File: src/rtl/wb_gpio_irq.sv
// Wishbone classic GPIO with per-pin direction, set/clear/toggle and edge interrupts.
// Every access is acked one cycle after the strobe. Inputs take SYNC_STAGES cycles to appear in IN.
module wb_gpio_irq #(
   parameter int              WIDTH       = 8,
   parameter int              SYNC_STAGES = 2,
   parameter logic [WIDTH-1:0] RESET_OUT  = '0,
   parameter logic [WIDTH-1:0] RESET_DIR  = '0
) (
   input  logic             clock,
   input  logic             reset_n,
   input  logic             wb_cyc_i,
   input  logic             wb_stb_i,
   input  logic             wb_we_i,
   input  logic [5:0]       wb_adr_i,
   input  logic [3:0]       wb_sel_i,
   input  logic [31:0]      wb_dat_i,
   output logic [31:0]      wb_dat_o,
   output logic             wb_ack_o,
   input  logic [WIDTH-1:0] gpio_i,
   output logic [WIDTH-1:0] gpio_o,
   output logic [WIDTH-1:0] gpio_dir_o,
   output logic             irq_o
);

   localparam logic [3:0] IDX_IN      = 4'd0;
   localparam logic [3:0] IDX_OUT     = 4'd1;
   localparam logic [3:0] IDX_DIR     = 4'd2;
   localparam logic [3:0] IDX_SET     = 4'd3;
   localparam logic [3:0] IDX_CLR     = 4'd4;
   localparam logic [3:0] IDX_TGL     = 4'd5;
   localparam logic [3:0] IDX_RISE_EN = 4'd6;
   localparam logic [3:0] IDX_FALL_EN = 4'd7;
   localparam logic [3:0] IDX_STAT    = 4'd8;

   logic                              ack_q, ack_d;
   logic [31:0]                       dat_q, dat_d;
   logic [WIDTH-1:0]                  out_q, out_d;
   logic [WIDTH-1:0]                  dir_q, dir_d;
   logic [WIDTH-1:0]                  rise_en_q, rise_en_d;
   logic [WIDTH-1:0]                  fall_en_q, fall_en_d;
   logic [WIDTH-1:0]                  stat_q, stat_d;
   logic [WIDTH-1:0]                  prev_q, prev_d;
   logic [SYNC_STAGES-1:0][WIDTH-1:0] sync_q, sync_d;
   logic [1:0]                        arm_cnt_q, arm_cnt_d;
   logic                              armed_q, armed_d;
   logic                              irq_q, irq_d;

   logic             access;
   logic             wr_en;
   logic [3:0]       idx;
   logic [31:0]      sel_mask;
   logic [WIDTH-1:0] wd;
   logic [WIDTH-1:0] wm;
   logic [WIDTH-1:0] w1c;
   logic [WIDTH-1:0] sync;
   logic [WIDTH-1:0] evt;
   logic [WIDTH-1:0] rd_w;
   logic             unused_adr;

   assign unused_adr = ^wb_adr_i[1:0];

   assign access   = wb_cyc_i & wb_stb_i & ~ack_q;
   assign wr_en    = access & wb_we_i;
   assign idx      = wb_adr_i[5:2];
   assign sel_mask = {{8{wb_sel_i[3]}}, {8{wb_sel_i[2]}}, {8{wb_sel_i[1]}}, {8{wb_sel_i[0]}}};
   assign wd       = WIDTH'(wb_dat_i & sel_mask);
   assign wm       = WIDTH'(sel_mask);
   assign sync     = sync_q[SYNC_STAGES-1];

   always_comb begin
      sync_d[0] = gpio_i;
      for (int i = 1; i < SYNC_STAGES; i++) begin
         sync_d[i] = sync_q[i-1];
      end
      prev_d = sync;
      // Pins high at reset would look like a rise once the chain fills; hold off until then.
      arm_cnt_d = armed_q ? arm_cnt_q : arm_cnt_q + 2'd1;
      armed_d   = armed_q | (arm_cnt_q == 2'(SYNC_STAGES));
      evt       = armed_q ? ((sync & ~prev_q & rise_en_q) | (~sync & prev_q & fall_en_q)) : '0;
   end

   always_comb begin
      out_d     = out_q;
      dir_d     = dir_q;
      rise_en_d = rise_en_q;
      fall_en_d = fall_en_q;
      w1c       = '0;
      if (wr_en) begin
         case (idx)
            IDX_OUT:     out_d     = (out_q & ~wm) | wd;
            IDX_DIR:     dir_d     = (dir_q & ~wm) | wd;
            IDX_SET:     out_d     = out_q | wd;
            IDX_CLR:     out_d     = out_q & ~wd;
            IDX_TGL:     out_d     = out_q ^ wd;
            IDX_RISE_EN: rise_en_d = (rise_en_q & ~wm) | wd;
            IDX_FALL_EN: fall_en_d = (fall_en_q & ~wm) | wd;
            IDX_STAT:    w1c       = wd;
            default:     ;
         endcase
      end
      // A new event in the same cycle as its clear keeps the bit set.
      stat_d = (stat_q & ~w1c) | evt;
      irq_d  = |stat_q;
   end

   always_comb begin
      rd_w = '0;
      case (idx)
         IDX_IN:      rd_w = sync;
         IDX_OUT:     rd_w = out_q;
         IDX_DIR:     rd_w = dir_q;
         IDX_RISE_EN: rd_w = rise_en_q;
         IDX_FALL_EN: rd_w = fall_en_q;
         IDX_STAT:    rd_w = stat_q;
         default:     rd_w = '0;
      endcase
      ack_d = access;
      dat_d = (access & ~wb_we_i) ? 32'(rd_w) : 32'd0;
   end

   always_ff @(posedge clock or negedge reset_n) begin
      if (!reset_n) begin
         ack_q     <= 1'b0;
         dat_q     <= '0;
         out_q     <= RESET_OUT;
         dir_q     <= RESET_DIR;
         rise_en_q <= '0;
         fall_en_q <= '0;
         stat_q    <= '0;
         prev_q    <= '0;
         sync_q    <= '0;
         arm_cnt_q <= '0;
         armed_q   <= 1'b0;
         irq_q     <= 1'b0;
      end else begin
         ack_q     <= ack_d;
         dat_q     <= dat_d;
         out_q     <= out_d;
         dir_q     <= dir_d;
         rise_en_q <= rise_en_d;
         fall_en_q <= fall_en_d;
         stat_q    <= stat_d;
         prev_q    <= prev_d;
         sync_q    <= sync_d;
         arm_cnt_q <= arm_cnt_d;
         armed_q   <= armed_d;
         irq_q     <= irq_d;
      end
   end

   assign wb_ack_o   = ack_q;
   assign wb_dat_o   = dat_q;
   assign gpio_o     = out_q;
   assign gpio_dir_o = dir_q;
   assign irq_o      = irq_q;

endmodule

File: config.mk
export PLATFORM = ihp-sg13g2
export DESIGN_NAME = wb_gpio_irq
export DESIGN_NICKNAME = d
export VERILOG_FILES = /design/src/rtl/wb_gpio_irq.sv
export SDC_FILE = /design/constraint.sdc
export NUM_CORES = 1
export LEC_CHECK = 0
export CORE_ASPECT_RATIO = 0.9
export CORE_MARGIN = 24
export CORE_UTILIZATION = 45
export DETAILED_ROUTE_END_ITERATION = 12
export DONT_BUFFER_PORTS = 1
export GPL_TIMING_DRIVEN = 1
export SYNTH_ARGS = -nofsm -noshare
export SYNTH_HDL_FRONTEND = slang
export SYNTH_SLANG_ARGS = --single-unit
File: constraint.sdc
create_clock -name clock -period 1.6 [get_ports clock]
set_input_delay 0.32 -clock clock [delete_from_list [all_inputs] [get_ports clock]]
set_output_delay 0.32 -clock clock [all_outputs]
set_load 0.02 [all_outputs]
File: ihp-sg13g2_excerpts/config.mk
# Some lines of ihp-sg13g2/config.mk
# A value set with ?= is a default, which the design's own settings replace.
export DONT_USE_CELLS += \
sg13g2_lgcp_1 \
sg13g2_sighold \
sg13g2_slgcp_1 \
sg13g2_dfrbp_2
export CORE_MARGIN ?= 17.5
export PLACE_DENSITY ?= 0.65
export MIN_ROUTING_LAYER    ?= Metal2
export MAX_ROUTING_LAYER    ?= Metal5
File: ihp-sg13g2_excerpts/tech.lef
# Some lines of ihp-sg13g2/lef/sg13g2_tech.lef
LAYER Metal1
  TYPE ROUTING ;
  DIRECTION HORIZONTAL ;
  PITCH 0.42 ;
  WIDTH 0.16 ;
END Metal1
LAYER Metal2
  TYPE ROUTING ;
  DIRECTION VERTICAL ;
  PITCH 0.48 ;
  WIDTH 0.20 ;
END Metal2
LAYER Metal3
  TYPE ROUTING ;
  DIRECTION HORIZONTAL ;
  PITCH 0.42 ;
  WIDTH 0.20 ;
END Metal3
LAYER Metal4
  TYPE ROUTING ;
  DIRECTION VERTICAL ;
  PITCH 0.48 ;
  WIDTH 0.20 ;
END Metal4
LAYER Metal5
  TYPE ROUTING ;
  DIRECTION HORIZONTAL ;
  PITCH 0.42 ;
  WIDTH 0.20 ;
END Metal5
# Some lines of ihp-sg13g2/lef/sg13g2_stdcell.lef
SITE CoreSite
  CLASS CORE ;
  SIZE 0.48 BY 3.78 ;
END CoreSite
File: ihp-sg13g2_excerpts/setRC.tcl
# Some lines of ihp-sg13g2/setRC.tcl
# kohm/um and pF/um, for estimates until the routed wires are extracted.
set_layer_rc -layer Metal2 -resistance 2.53519E-03 -capacitance 1.69121E-04
set_layer_rc -layer Metal3 -resistance 1.54329E-03 -capacitance 1.82832E-04
set_layer_rc -layer Metal4 -resistance 6.31424E-04 -capacitance 1.66454E-04
set_layer_rc -layer Metal5 -resistance 6.84051E-04 -capacitance 8.57431E-05
set_wire_rc -signal -resistance 2.07259E-03 -capacitance 1.73072E-04
set_wire_rc -clock -resistance 2.48603E-03 -capacitance 1.44812E-04
File: ihp-sg13g2_excerpts/cells.lib
/* An excerpt, not the whole library; the values are those that the flow read. Cells: for some kinds
   of gate, the type with the most instances after synthesis (run 1). It also covers part of the
   worst setup path after layout (run 1). Delay tables are given for some arcs of that path, cut to
   the rows and columns near its slews and loads. Where several tables fit an arc's edges, the
   slowest sets its delay; tables that set no delay on this path are left out. Everything else is
   left out. */
/* ihp-sg13g2/lib/sg13g2_stdcell_typ_1p20V_25C.lib */
library (sg13g2_stdcell_typ_1p20V_25C) {
  delay_model : table_lookup;
  capacitive_load_unit (1,pf);
  leakage_power_unit : "1pW";
  time_unit : "1ns";
  voltage_unit : "1V";
  nom_temperature : 25;
  nom_voltage : 1.2;
  operating_conditions (sg13g2_stdcell_typ_1p20V_25C) {
    process : 1;
    temperature : 25;
    voltage : 1.2;
  }
  lu_table_template (TIMING_DELAY_7x7ds1) {
    variable_1 : input_net_transition;
    variable_2 : total_output_net_capacitance;
  }
  cell (sg13g2_a21oi_1) {
    area : 9.072;
    cell_leakage_power : 114.477;
    pin (Y) {
      direction : "output";
      function : "!((A1*A2)+B1)";
    }
    pin (A1) {
      direction : "input";
      capacitance : 0.00301392;
    }
    pin (A2) {
      direction : "input";
      capacitance : 0.00304949;
    }
    pin (B1) {
      direction : "input";
      capacitance : 0.00287829;
    }
  }
  cell (sg13g2_buf_1) {
    area : 7.2576;
    cell_leakage_power : 110.317;
    pin (X) {
      direction : "output";
      function : "A";
      timing () {
        related_pin : "A";
        timing_sense : positive_unate;
        timing_type : combinational;
        cell_rise (TIMING_DELAY_7x7ds1) {
          index_1 ("0.0186, 0.0966");
          index_2 ("0.001, 0.0234");
          values ( \
            "0.0497009, 0.115315", \
            "0.0829743, 0.149228" \
          );
        }
      }
    }
    pin (A) {
      direction : "input";
      capacitance : 0.00226339;
    }
  }
  cell (sg13g2_buf_2) {
    area : 9.072;
    pin (X) {
      direction : "output";
      function : "A";
      timing () {
        related_pin : "A";
        timing_sense : positive_unate;
        timing_type : combinational;
        cell_rise (TIMING_DELAY_7x7ds1) {
          index_1 ("0.0966, 0.174");
          index_2 ("0.001, 0.0468");
          values ( \
            "0.0935084, 0.164723", \
            "0.117733, 0.190429" \
          );
        }
      }
    }
    pin (A) {
      direction : "input";
      capacitance : 0.00261926;
    }
  }
  cell (sg13g2_dfrbpq_1) {
    area : 48.9888;
    cell_leakage_power : 510.516;
    pin (Q) {
      direction : "output";
      function : "IQ";
      timing () {
        related_pin : "CLK";
        timing_sense : non_unate;
        timing_type : rising_edge;
        cell_fall (TIMING_DELAY_7x7ds1) {
          index_1 ("0.0186, 0.0966");
          index_2 ("0.001, 0.0234, 0.039");
          values ( \
            "0.154285, 0.209118, 0.243731", \
            "0.191894, 0.246853, 0.281603" \
          );
        }
      }
    }
    pin (CLK) {
      direction : "input";
      capacitance : 0.00276968;
    }
    pin (D) {
      direction : "input";
      capacitance : 0.00141962;
    }
    pin (RESET_B) {
      direction : "input";
      capacitance : 0.00508666;
    }
    ff (IQ,IQN) {
      clear : "RESET_B'";
      clocked_on : "CLK";
      next_state : "D";
    }
  }
  cell (sg13g2_mux2_1) {
    area : 18.144;
    cell_leakage_power : 246.339;
    pin (X) {
      direction : "output";
      function : "(!S*A0)+(S*A1)";
      timing () {
        related_pin : "S";
        timing_sense : negative_unate;
        timing_type : combinational;
        when : "(A0 * !A1)";
        cell_fall (TIMING_DELAY_7x7ds1) {
          index_1 ("0.0186, 0.0966, 0.174");
          index_2 ("0.001, 0.0234");
          values ( \
            "0.138607, 0.204684", \
            "0.171992, 0.237997", \
            "0.193266, 0.259153" \
          );
        }
      }
    }
    pin (A0) {
      direction : "input";
      capacitance : 0.00278055;
    }
    pin (A1) {
      direction : "input";
      capacitance : 0.00288461;
    }
    pin (S) {
      direction : "input";
      capacitance : 0.00505031;
    }
  }
  cell (sg13g2_nand3b_1) {
    area : 12.7008;
    pin (Y) {
      direction : "output";
      function : "!(!A_N*B*C)";
      timing () {
        related_pin : "A_N";
        timing_sense : positive_unate;
        timing_type : combinational;
        cell_fall (TIMING_DELAY_7x7ds1) {
          index_1 ("0.0186, 0.0966, 0.174");
          index_2 ("0.0234, 0.039, 0.0648");
          values ( \
            "0.214057, 0.307378, 0.461502", \
            "0.245637, 0.339225, 0.493611", \
            "0.265134, 0.35891, 0.513288" \
          );
        }
      }
    }
    pin (A_N) {
      direction : "input";
      capacitance : 0.00222256;
    }
    pin (B) {
      direction : "input";
      capacitance : 0.00297309;
    }
    pin (C) {
      direction : "input";
      capacitance : 0.00298984;
    }
  }
  cell (sg13g2_nor4_2) {
    area : 21.7728;
    pin (Y) {
      direction : "output";
      function : "!(A+B+C+D)";
      timing () {
        related_pin : "B";
        timing_sense : negative_unate;
        timing_type : combinational;
        cell_rise (TIMING_DELAY_7x7ds1) {
          index_1 ("0.0186, 0.0966");
          index_2 ("0.001, 0.0468, 0.078");
          values ( \
            "0.106402, 0.381209, 0.565723", \
            "0.131772, 0.407908, 0.592791" \
          );
        }
      }
    }
    pin (A) {
      direction : "input";
      capacitance : 0.00575888;
    }
    pin (B) {
      direction : "input";
      capacitance : 0.00571716;
    }
    pin (C) {
      direction : "input";
      capacitance : 0.00567206;
    }
    pin (D) {
      direction : "input";
      capacitance : 0.00553397;
    }
  }
  cell (sg13g2_or2_1) {
    area : 9.072;
    pin (X) {
      direction : "output";
      function : "(A+B)";
      timing () {
        related_pin : "A";
        timing_sense : positive_unate;
        timing_type : combinational;
        cell_fall (TIMING_DELAY_7x7ds1) {
          index_1 ("0.174, 0.3294");
          index_2 ("0.001, 0.0234");
          values ( \
            "0.142595, 0.209748", \
            "0.172335, 0.242905" \
          );
        }
      }
    }
    pin (A) {
      direction : "input";
      capacitance : 0.00246875;
    }
    pin (B) {
      direction : "input";
      capacitance : 0.00229712;
    }
  }
}
=== Cells and area after synthesis (run 1), for the excerpt's cell types ===
{| class="wikitable"
|+ Instances and area
! cell !! count !! total area (um^2)
|-
| dfrbpq_1 || 77 || 3772.1
|-
| buf_1 || 42 || 304.8
|-
| mux2_1 || 32 || 580.6
|-
| a21oi_1 || 24 || 217.7
|-
| nand3b_1 || 20 || 254.0
|-
| or2_1 || 13 || 117.9
|-
| nor4_2 || 2 || 43.5
|-
| types not in the excerpt (22) || 145 || 1376.9
|-
| all cells || 355 || 6667.7
|}

=== Worst setup path after layout (run 1), arc by arc ===
Loads are pin plus wire capacitance. Wire resistance can move a delay away from a plain table lookup.

* Path kind: register -> register
* Launch clock arrival: 0.3393 ns

{| class="wikitable"
|+ Arcs
! cell !! timing arc !! edge in and out !! wire delay to the input (ns) !! input transition (ns) !! output load (pF) !! arc delay (ns)
|-
| dfrbpq_1 || CLK to Q || rise to fall || 0.0000 || 0.0330 || 0.0270 || 0.2238
|-
| nand3b_1 || A_N to Y || fall to fall || 0.0003 || 0.0887 || 0.0320 || 0.2934
|-
| or2_1 || A to X || fall to fall || 0.0010 || 0.2812 || 0.0130 || 0.2003
|-
| nor4_2 || B to Y || fall to rise || 0.0002 || 0.0608 || 0.0106 || 0.1776
|-
| buf_2 || A to X || rise to rise || 0.0001 || 0.1489 || 0.0114 || 0.1262
|-
| buf_1 || A to X || rise to rise || 0.0002 || 0.0391 || 0.0134 || 0.0947
|-
| mux2_1 || S to X || rise to fall || 0.0001 || 0.0627 || 0.0028 || 0.1627
|}

* Data arrival time: 1.6198 ns
* Data required time: 1.8221 ns
* Setup slack: 0.2023 ns

==> qor.yml, run 1 <==
placed_design:
  pre_cts_ws_ps: 38.6
  gp_congestion: 0.492
  dp_hpwl_mm: 9.51
  port_buffers: 0
  dp.cells: 349
grt:
  grt.overflow.total: 0
  grt.metal3_usage: 0.107
  metal2_usage: 0.154
  grt_usage: 0.0641
  grt.metal4_usage: 0.00158
  antenna_found_initial: 0
  grt_pass1_vias: 2644
  grt_start_max_net_pins: 78
  top_usage_layer: "Metal2"
  grt_pass1_wl_mm: 19.9
yosys:
  synth_top_flop_cell: "dfrbpq_1"
  synth.distinct_cells: 29
  synth.most_common_cell: "dfrbpq_1"
  synth_seq_cells: 77
  synth.area.top_cells: "dfrbpq_1 (57%), mux2_1 (8.7%), buf_1 (4.6%)"
  yosys_warnings: 1
  yosys.area.top_type: "dfrbpq_1"
  syn_avg_cell_area_um2: 18.8
  synth_area_um2: 6670
  yosysSeqAreaShare: 0.566
  synth_cells: 355
  synth_common_cells: "dfrbpq_1 (77), buf_1 (42), mux2_1 (32)"
  synth_top_area_frac: 0.566
final_layout:
  fin_nets: 433
  syn_to_final_growth_pct: 7.73
  diodes: 0
  finalNonFillerCells: 379
  drive_gt1_frac: 0.0660
setup_path:
  rr_endpoint: "gpio_dir_o[7]$_DFFE_PN0P_"
  cp_slowest_stage_delay_ps: 290
  rrSetupSlack_ps: 200
  cp_cell_sequence: "nand3b_1, or2_1, nor4_2, buf_2, buf_1, mux2_1"
  cp-endpoint: "gpio_dir_o[7]$_DFFE_PN0P_"
  cp.arrival_ps: 1620
  crit_family: "simple AND/OR/NAND/NOR gates"
  reg2regPathDepth: 6
  path_max_fanout: 5
  start_kind: "flip-flop"
  cp.required_ps: 1820
  r2r_start: "wb_ack_o$_DFF_PN0_"
  critPathCaptureType: "flip-flop"
  critPathBufInv: 2
  cp-startpoint: "wb_ack_o$_DFF_PN0_"
  cp_slowest_cell: "nand3b_1"
  path_depth: 6
  path_class: "flip-flop to flip-flop"
power:
  irDropWorstVdd_mv: 5.18
  leakagePower_uw: 0.466
  powerDensity_nw_per_um2: 603
die:
  die_h_um: 163
  rows: 29
  coreArea_um2: 14000
  n_tap_cell: 0
  start_util: 0.475
  dieArea_um2: 28800
  io-pin-count: 105
  die_width_um: 176
timing:
  slew_viol_final: 0
  whs_ps: 84.4
  period_minus_slack_ps: 1400
  tightest_slew_ps: 373
  finalHoldViolCount: 0
  finalSetupTns_ps: 0
  drv_fanout: 1
  fin_skew_ps: 8.54
  worst_slack_ps: 202
  final.period_utilization: 0.874
  fmax_mhz: 715
  relSlewSlack: 0.851
  setup_violations: 0
  rsz0062_at_grt: "no"
route:
  dr.pass1.iters: 4
  drt-total-wl_mm: 13.4
  drt_iter0_markers: 123
  drtAntennaViolNets: 0
  routedWlPerCell_um: 35.3
  vias_per_cell: 6.78
  via_count: 2568
  drcViolationCount: 0
clock_tree:
  cts-buffers-inserted: 17
  clk_latency_ps: 340
  htree_num_levels: 4
  cts_max_path_buffers: 2
  path_clk_slew_ps: 30
  clockRootBuffer: "buf_4"
  cts_tree: "built"
  ctsResizeCount: 0
  clock-sinks: 77
status:
  status: "finished with violations"
  violations: "max-fanout violations"
hold_path:
  hold_path.class: "primary input to flip-flop"
  min_from: "wb_dat_i[1]"
job:
  drv_cap: 0
[cell usage in the layout, fill, tap and decap left out, drive strengths merged, types with 8 or more instances in the layout]
cell,count
a21o,12
a21oi,24
a221oi,8
buf,33
dfrbpq,77
dlygate4sd3,8
inv,24
mux2,32
nand2,11
nand2b,13
nand3b,20
nand4,8
nor3,15
o21ai,17
or2,13
tielo,24
[layout make-up]
type / count / area [um^2]
clock buffer: 17 / 392
tie: 24 / 174
inverter: 21 / 114
sequential: 77 / 3770
fill: 781 / 6870
multi-input combinational: 213 / 2450
timing repair buffer: 24 / 259
clock inverter: 3 / 16.3
[report_power, final]
part,internal (uW),total [uW],switching (uW)
combinational,122,231,109
clock,759,1250,493
sequential,2720,2850,128
[registers in the layout, summed over array words and instances, names as in the netlist]
| name | count |
|---|---|
| prev_q | 8 |
| sync_d | 8 |
| wb_dat_o | 8 |
| irq_o | 1 |
| prev_d | 8 |
| gpio_dir_o | 8 |
| gpio_o | 8 |
| wb_ack_o | 1 |
| stat_q | 8 |
| rise_en_q | 8 |
| arm_cnt_q | 2 |
| fall_en_q | 8 |
| armed_q | 1 |
[metrics by stage]
| stage | util | instance area, um^2 | power, uW |
|---|---|---|---|
| global placement | 0.472 | 6630 | 3080 |
| finish | 0.511 | 7180 | 4330 |
| global route | 0.511 | 7180 | 4470 |
| detailed placement | 0.472 | 6630 | 3080 |
| floorplan | - | 6830 | 3040 |
| CTS | 0.510 | 7170 | 4350 |
[logic make-up (layout without fill, tap and decap cells)]
group / after synthesis / in the layout / synth area share
other cells: 1 / 24 / 0.00109
xor+xnor: 2 / 2 / 0.00435
compound gates: 66 / 66 / 0.104
simple gates: 113 / 113 / 0.173
buf+inv: 64 / 65 / 0.0650
mux: 32 / 32 / 0.0871
flops: 77 / 77 / 0.566
[metal layers]
| metal | part of all wire | routed length [um] | up-vias |
|---|---|---|---|
| Metal1 | - | - | 1305 |
| Metal3 | 0.47 | 6270 | 67 |
| Metal5 | 0 | 0 | - |
| Metal2 | 0.51 | 6770 | 1196 |
| Metal4 | 0.025 | 328 | 0 |
[worst reg2reg max path, stage delays in order (launching register included)]
cell and delay [ps]:
dfrbpq_1 220, nand3b_1 290, or2_1 200, nor4_2 180, buf_2 130, buf_1 90, mux2_1 160
[how the worst min path moves through the flow]
stage	endpoint	cells past startpoint	slack, ps
5_1_grt	gpio_dir_o[3]$_DFFE_PN0P_	1	60
3_3_place_gp	prev_d[3]$_DFF_PN0_	0	180
2_1_floorplan	prev_d[0]$_DFF_PN0_	0	180
4_1_cts	gpio_o[1]$_DFFE_PN0P_	2	70
6_report	gpio_o[1]$_DFFE_PN0P_	2	80
3_5_place_dp	prev_d[4]$_DFF_PN0_	0	180
[timing repair]
| action | in CTS | in global routing |
|---|---|---|
| hold buffers | 8 | 0 |
| hold endpoints to repair | 8 | 0 |
| endpoints found under the setup margin | 0 | 4 |
| setup buffers | 0 | 2 |
No activity file was read; power rests on OpenSTA's default activity.
==> run 2, diff against run 1 <==
CORE_ASPECT_RATIO = not set   (was 0.9)
==> qor.yml, run 2 (synthesized netlist as in run 1, its figures left out) <==
status:
  status: "finished with violations"
  violations: "max-fanout violations"
route:
  route.metal4.wl_um: 362  # +10%
  routedWlPerCell_um: 33.8  # -4.1%
  drt_iter0_markers: 174  # +41%
  drtAntennaViolNets: 0  # unchanged
  drcViolationCount: 0  # unchanged
  dr.pass1.iters: 4  # unchanged
  drt-total-wl_mm: 12.6  # -5.8%
  via_count: 2590  # +0.86%
  highest_layer: "Metal5"
  route.metal3.wl_mm: 6.26  # -0.26%
  wl_metal2_mm: 5.97  # -12%
  vias_per_cell: 6.96  # +2.8%
setup_path:
  r2r_start: "wb_ack_o$_DFF_PN0_"
  rrSetupSlack_ps: 280  # +70 ps
  start_kind: "flip-flop"
  rr_endpoint: "rise_en_q[2]$_DFFE_PN0P_"
  cp.required_ps: 1810  # about the same
  reg2regPathDepth: 5  # -1
  critPathCaptureType: "flip-flop"
  cp.arrival_ps: 1540  # -80 ps
  cp-endpoint: "rise_en_q[2]$_DFFE_PN0P_"
  path_max_fanout: 8  # +3
  cp-startpoint: "wb_ack_o$_DFF_PN0_"
  path_class: "flip-flop to flip-flop"
die:
  n_tap_cell: 0  # unchanged
  die_width_um: 170  # -3.7%
  die_h_um: 170  # +3.8%
  start_util: 0.469  # -0.00605
  dieArea_um2: 28800  # about the same
  coreArea_um2: 14200  # +1.3%
  rows: 31  # +6.9%
  io-pin-count: 105  # unchanged
power:
  p_switching_uw: 699  # -4.2%
  intPower_uw: 3600  # about the same
  sw_frac_of_total: 0.163  # -0.00585
  irDropWorstVdd_mv: 4.95  # -4.4%
  comb_power_share: 0.052  # about the same
  seqPwrFrac: 0.661  # +0.004
  powerDensity_nw_per_um2: 602  # -0.14%
  clkPwrFrac: 0.287  # -0.002
  leakagePower_uw: 0.491  # +5.2%
grt:
  grt_start_max_net_pins: 78  # unchanged
  grt_usage: 0.0616  # -0.00256
  grt.overflow.total: 0  # unchanged
  grt_pass1_vias: 2676  # +1.2%
  antenna_found_initial: 0  # unchanged
  grt_pass1_wl_mm: 19.4  # -2.6%
clock_tree:
  ctsResizeCount: 0  # unchanged
  path_clk_slew_ps: 30  # about the same
  clockRootBuffer: "buf_4"
  cts_max_path_buffers: 2  # unchanged
  cts-buffers-inserted: 17  # unchanged
  cts_tree: "built"
  htree_num_levels: 4  # unchanged
  clock-sinks: 77  # unchanged
  clk_latency_ps: 330  # about the same
  post-cts-setup-buffers: 0  # unchanged
final_layout:
  multi_input_area_um2: 2450  # unchanged
  finalNonFillerCells: 372  # -1.8%
  fin_nets: 426  # -1.6%
  seq_area_um2: 3770  # unchanged
  nFillCells: 751  # -3.8%
  postLayoutCoreUtil: 0.502  # -0.00958
  layout_commonest_cell: "dfrbpq_1"
  syn_to_final_growth_pct: 7.07
  drive_gt1_frac: 0.0645  # -0.00145
  layout_common_cells: "dfrbpq_1 (77), mux2_1 (32), inv_1 (24), a21oi_1 (24), tielo (24)"
  diodes: 0  # unchanged
timing:
  finalHoldViolCount: 0  # unchanged
  relSlewSlack: 0.834  # -0.0172
  finalSetupTns_ps: 0  # unchanged
  whs_ps: 85.5  # +1.13 ps
  drv_fanout: 1  # unchanged
  slew_viol_final: 0  # unchanged
  fin_skew_ps: 4.84  # -3.70 ps
  period_minus_slack_ps: 1320  # -74.8 ps
  rsz0062_at_grt: "no"
  setup_violations: 0  # unchanged
  tightest_slew_ps: 417  # +43.2 ps
  fmax_mhz: 756  # +5.7%
  final.period_utilization: 0.827  # -0.0467
placed_design:
  port_buffers: 0  # unchanged
  dp.cells: 344  # -1.4%
  dp_hpwl_mm: 9.17  # -3.5%
  gp_congestion: 0.525  # +6.8%
hold_path:
  hold_path.class: "primary input to asynchronous set/reset pin"
job:
  drv_cap: 0  # unchanged
## run 2: power groups by stage
stage / Sequential (uW) / Clock, uW / Combinational (uW)
6_report: 2840 / 1230 / 224
5_1_grt: 2860 / 1350 / 248
4_1_cts: 2850 / 1270 / 219
3_5_place_dp: 2870 / 0 / 207
3_3_place_gp: 2870 / 0 / 203
2_1_floorplan: 2830 / 0 / 212
## run 2: cell type report
type,instances,area share
flip-flops and latches,77,0.528
inverters,21,0.0160
repair buffers,17,0.0302
clock inverters,3,0.00229
tie cells,24,0.0244
multi-input cells,213,0.344
clock buffers,17,0.0549
## run 2: repair_timing
item                       4_1_cts  5_1_grt
setup endpoints to repair        0        0
hold buffers                     8        0
hold endpoints to repair         8        0
## run 2: worst min path at each step
stage                                       end  slack, ps  cells after the start
after floorplan             prev_d[0]$_DFF_PN0_        180                      0
after global placement      prev_d[4]$_DFF_PN0_        180                      0
after detailed placement    prev_d[2]$_DFF_PN0_        180                      0
after CTS                 gpio_o[0]$_DFFE_PN0P_         60                      2
after global routing      gpio_o[0]$_DFFE_PN0P_         50                      2
final                       sync_d[9]$_DFF_PN0_         90                      0
## run 2: per-layer routing
layer,GRT usage,up-vias
Metal4,0,2
Metal1,-,1290
Metal2,0.143,1237
Metal3,0.107,61
Metal5,0,-
## run 2: stage by stage
stage,instance area [um^2],worst slack (ps),power (uW)
final,7140,277,4300
after global routing,7140,161,4450
after floorplan,6830,210,3040
after global placement,6600,219,3070
after detailed placement,6600,226,3080
after CTS,7140,235,4340
## run 2: critical path, cell delays in order (launching register included)
cell and delay (ps):
dfrbpq_1 220, nand3b_1 150, buf_1 140, nor2_2 100, and3_1 360, mux2_1 230
==> run 3, diff against run 2 <==
clock period = 1.25 ns   (was 1.6 ns; I/O delays follow)
==> qor.yml, run 3 (synthesized netlist as in run 1, its figures left out) <==
status:
  status: "finished with violations"
  violations: "max-fanout violations"
final_layout:
  fin_nets: 441  # +3.5%
  drive_gt1_frac: 0.0672  # +0.00267
  layout_commonest_cell: "dfrbpq_1"
  syn_to_final_growth_pct: 9.52
  postLayoutCoreUtil: 0.513  # +0.0115
  layout_common_cells: "dfrbpq_1 (77), mux2_1 (32), inv_1 (24), a21oi_1 (24), tielo (24)"
  finalNonFillerCells: 387  # +4.0%
  nFillCells: 783  # +4.3%
  stdcell_area_um2: 7300  # +2.3%
  diodes: 0  # unchanged
timing:
  setup_violations: 0  # unchanged
  fmax_mhz: 837  # +11%
  drv_fanout: 1  # unchanged
  final.period_utilization: 0.955  # +0.128
  fin_skew_ps: 9.62  # +4.79 ps
  slew_viol_final: 0  # unchanged
  period_minus_slack_ps: 1190  # -129 ps
  finalSetupTns_ps: 0  # unchanged
  relSlewSlack: 0.878  # +0.0446
  tightest_slew_ps: 305  # -112 ps
  finalHoldViolCount: 0  # unchanged
clock_tree:
  htree_num_levels: 4  # unchanged
  clock-sinks: 77  # unchanged
  cts-buffers-inserted: 17  # unchanged
  clk_latency_ps: 330  # about the same
  clockRootBuffer: "buf_4"
  cts_max_path_buffers: 2  # unchanged
  cts_tree: "built"
  path_clk_slew_ps: 40  # about the same
die:
  die_h_um: 170  # unchanged
  dieArea_um2: 28800  # unchanged
  n_tap_cell: 0  # unchanged
  coreArea_um2: 14200  # unchanged
  die_width_um: 170  # unchanged
  start_util: 0.469  # unchanged
  rows: 31  # unchanged
  io-pin-count: 105  # unchanged
placed_design:
  placed_area_um2: 6660  # +0.96%
  dp_hpwl_mm: 9.21  # +0.40%
  gp_congestion: 0.525  # about the same
  dp.cells: 353  # +2.6%
  port_buffers: 0  # unchanged
setup_path:
  path_max_fanout: 5  # -3
  cp.required_ps: 1460  # -350 ps
  path_class: "flip-flop to flip-flop"
  cp_slowest_stage_delay_ps: 200  # -160 ps
  cp.arrival_ps: 1410  # -130 ps
  cp_cell_sequence: "nand3b_1, or2_1, nor4_2, buf_2, mux2_1"
  critPathCaptureType: "flip-flop"
  start_kind: "flip-flop"
  cp_slowest_cell: "buf_2"
route:
  drcViolationCount: 0  # unchanged
  dr.pass1.iters: 4  # unchanged
  drtAntennaViolNets: 0  # unchanged
  routedWlPerCell_um: 33.5  # -1.0%
  vias_per_cell: 6.68  # -4.0%
  drt_iter0_markers: 132  # -24%
  drt-total-wl_mm: 13.0  # +3.0%
  via_count: 2587  # -0.12%
power:
  irDropWorstVdd_mv: 5.75  # +16%
  leakagePower_uw: 0.474  # -3.4%
  powerDensity_nw_per_um2: 759  # +26%
hold_path:
  hold_path.class: "primary input to asynchronous set/reset pin"
grt:
  grt_usage: 0.0629  # +0.00134
  grt_start_max_net_pins: 78  # unchanged
  grt_pass1_vias: 2701  # +0.93%
  grt.overflow.total: 0  # unchanged
  grt_pass1_wl_mm: 19.8  # +2.0%
  antenna_found_initial: 0  # unchanged
job:
  drv_cap: 0  # unchanged
[run 3: report_power, final]
group	total (uW)	switching (uW)	internal, uW
Sequential	3640	158	3480
Combinational	303	136	167
Clock	1600	629	970
[run 3: worst max-delay path, delay by kind of cell (launching register included)]
family / cells / cell delay (ps)
flip-flops: 1 / 170
multiplexers: 1 / 180
buffers and inverters: 1 / 200
AND/OR/NAND/NOR: 3 / 510
[run 3: cell type report]
type,instances,area (um^2),share of cell area
timing repair buffer,32,379,0.0519
sequential,77,3770,0.517
clock inverter,3,16.3,0.00224
multi-input combinational,213,2450,0.336
inverter,21,114,0.0157
tie,24,174,0.0239
clock buffer,17,392,0.0537
[run 3: repair_timing]
action / CTS / global route
setup buffers: 0 / 1
resized for setup: 0 / 2
hold buffers: 11 / 2
endpoints found under the hold margin: 11 / 2
setup endpoints to repair: 0 / 8
[run 3: metal layers]
layer	wire length (um)	track usage
Metal2	6110	0.149
Metal5	0	0
Metal3	6380	0.107
Metal4	478	0
[run 3: per-stage QoR]
step	setup slack, ps	total power, uW	hold slack, ps
after floorplan	-70.3	3900	184
after detailed placement	14.5	3940	184
after global routing	-0.982	5750	2.02
after global placement	40.8	3940	185
after CTS	50.1	5580	3.44
final	56.0	5540	26.8
[run 3: final timing paths]
path                                 startpoint  cells past startpoint  slack [ps]                        end
max                          wb_ack_o$_DFF_PN0_                      5          60  gpio_dir_o[2]$_DFFE_PN0P_
min                                     reset_n                      0          30        sync_d[9]$_DFF_PN0_
max reg2reg                  wb_ack_o$_DFF_PN0_                      5          60  gpio_dir_o[2]$_DFFE_PN0P_
min reg2reg                sync_d[10]$_DFF_PN0_                      0         190        prev_d[2]$_DFF_PN0_
max in group asynchronous               reset_n                      0        1170   rise_en_q[5]$_DFFE_PN0P_
min in group clock                  wb_dat_i[7]                      2          30      gpio_o[7]$_DFFE_PN0P_
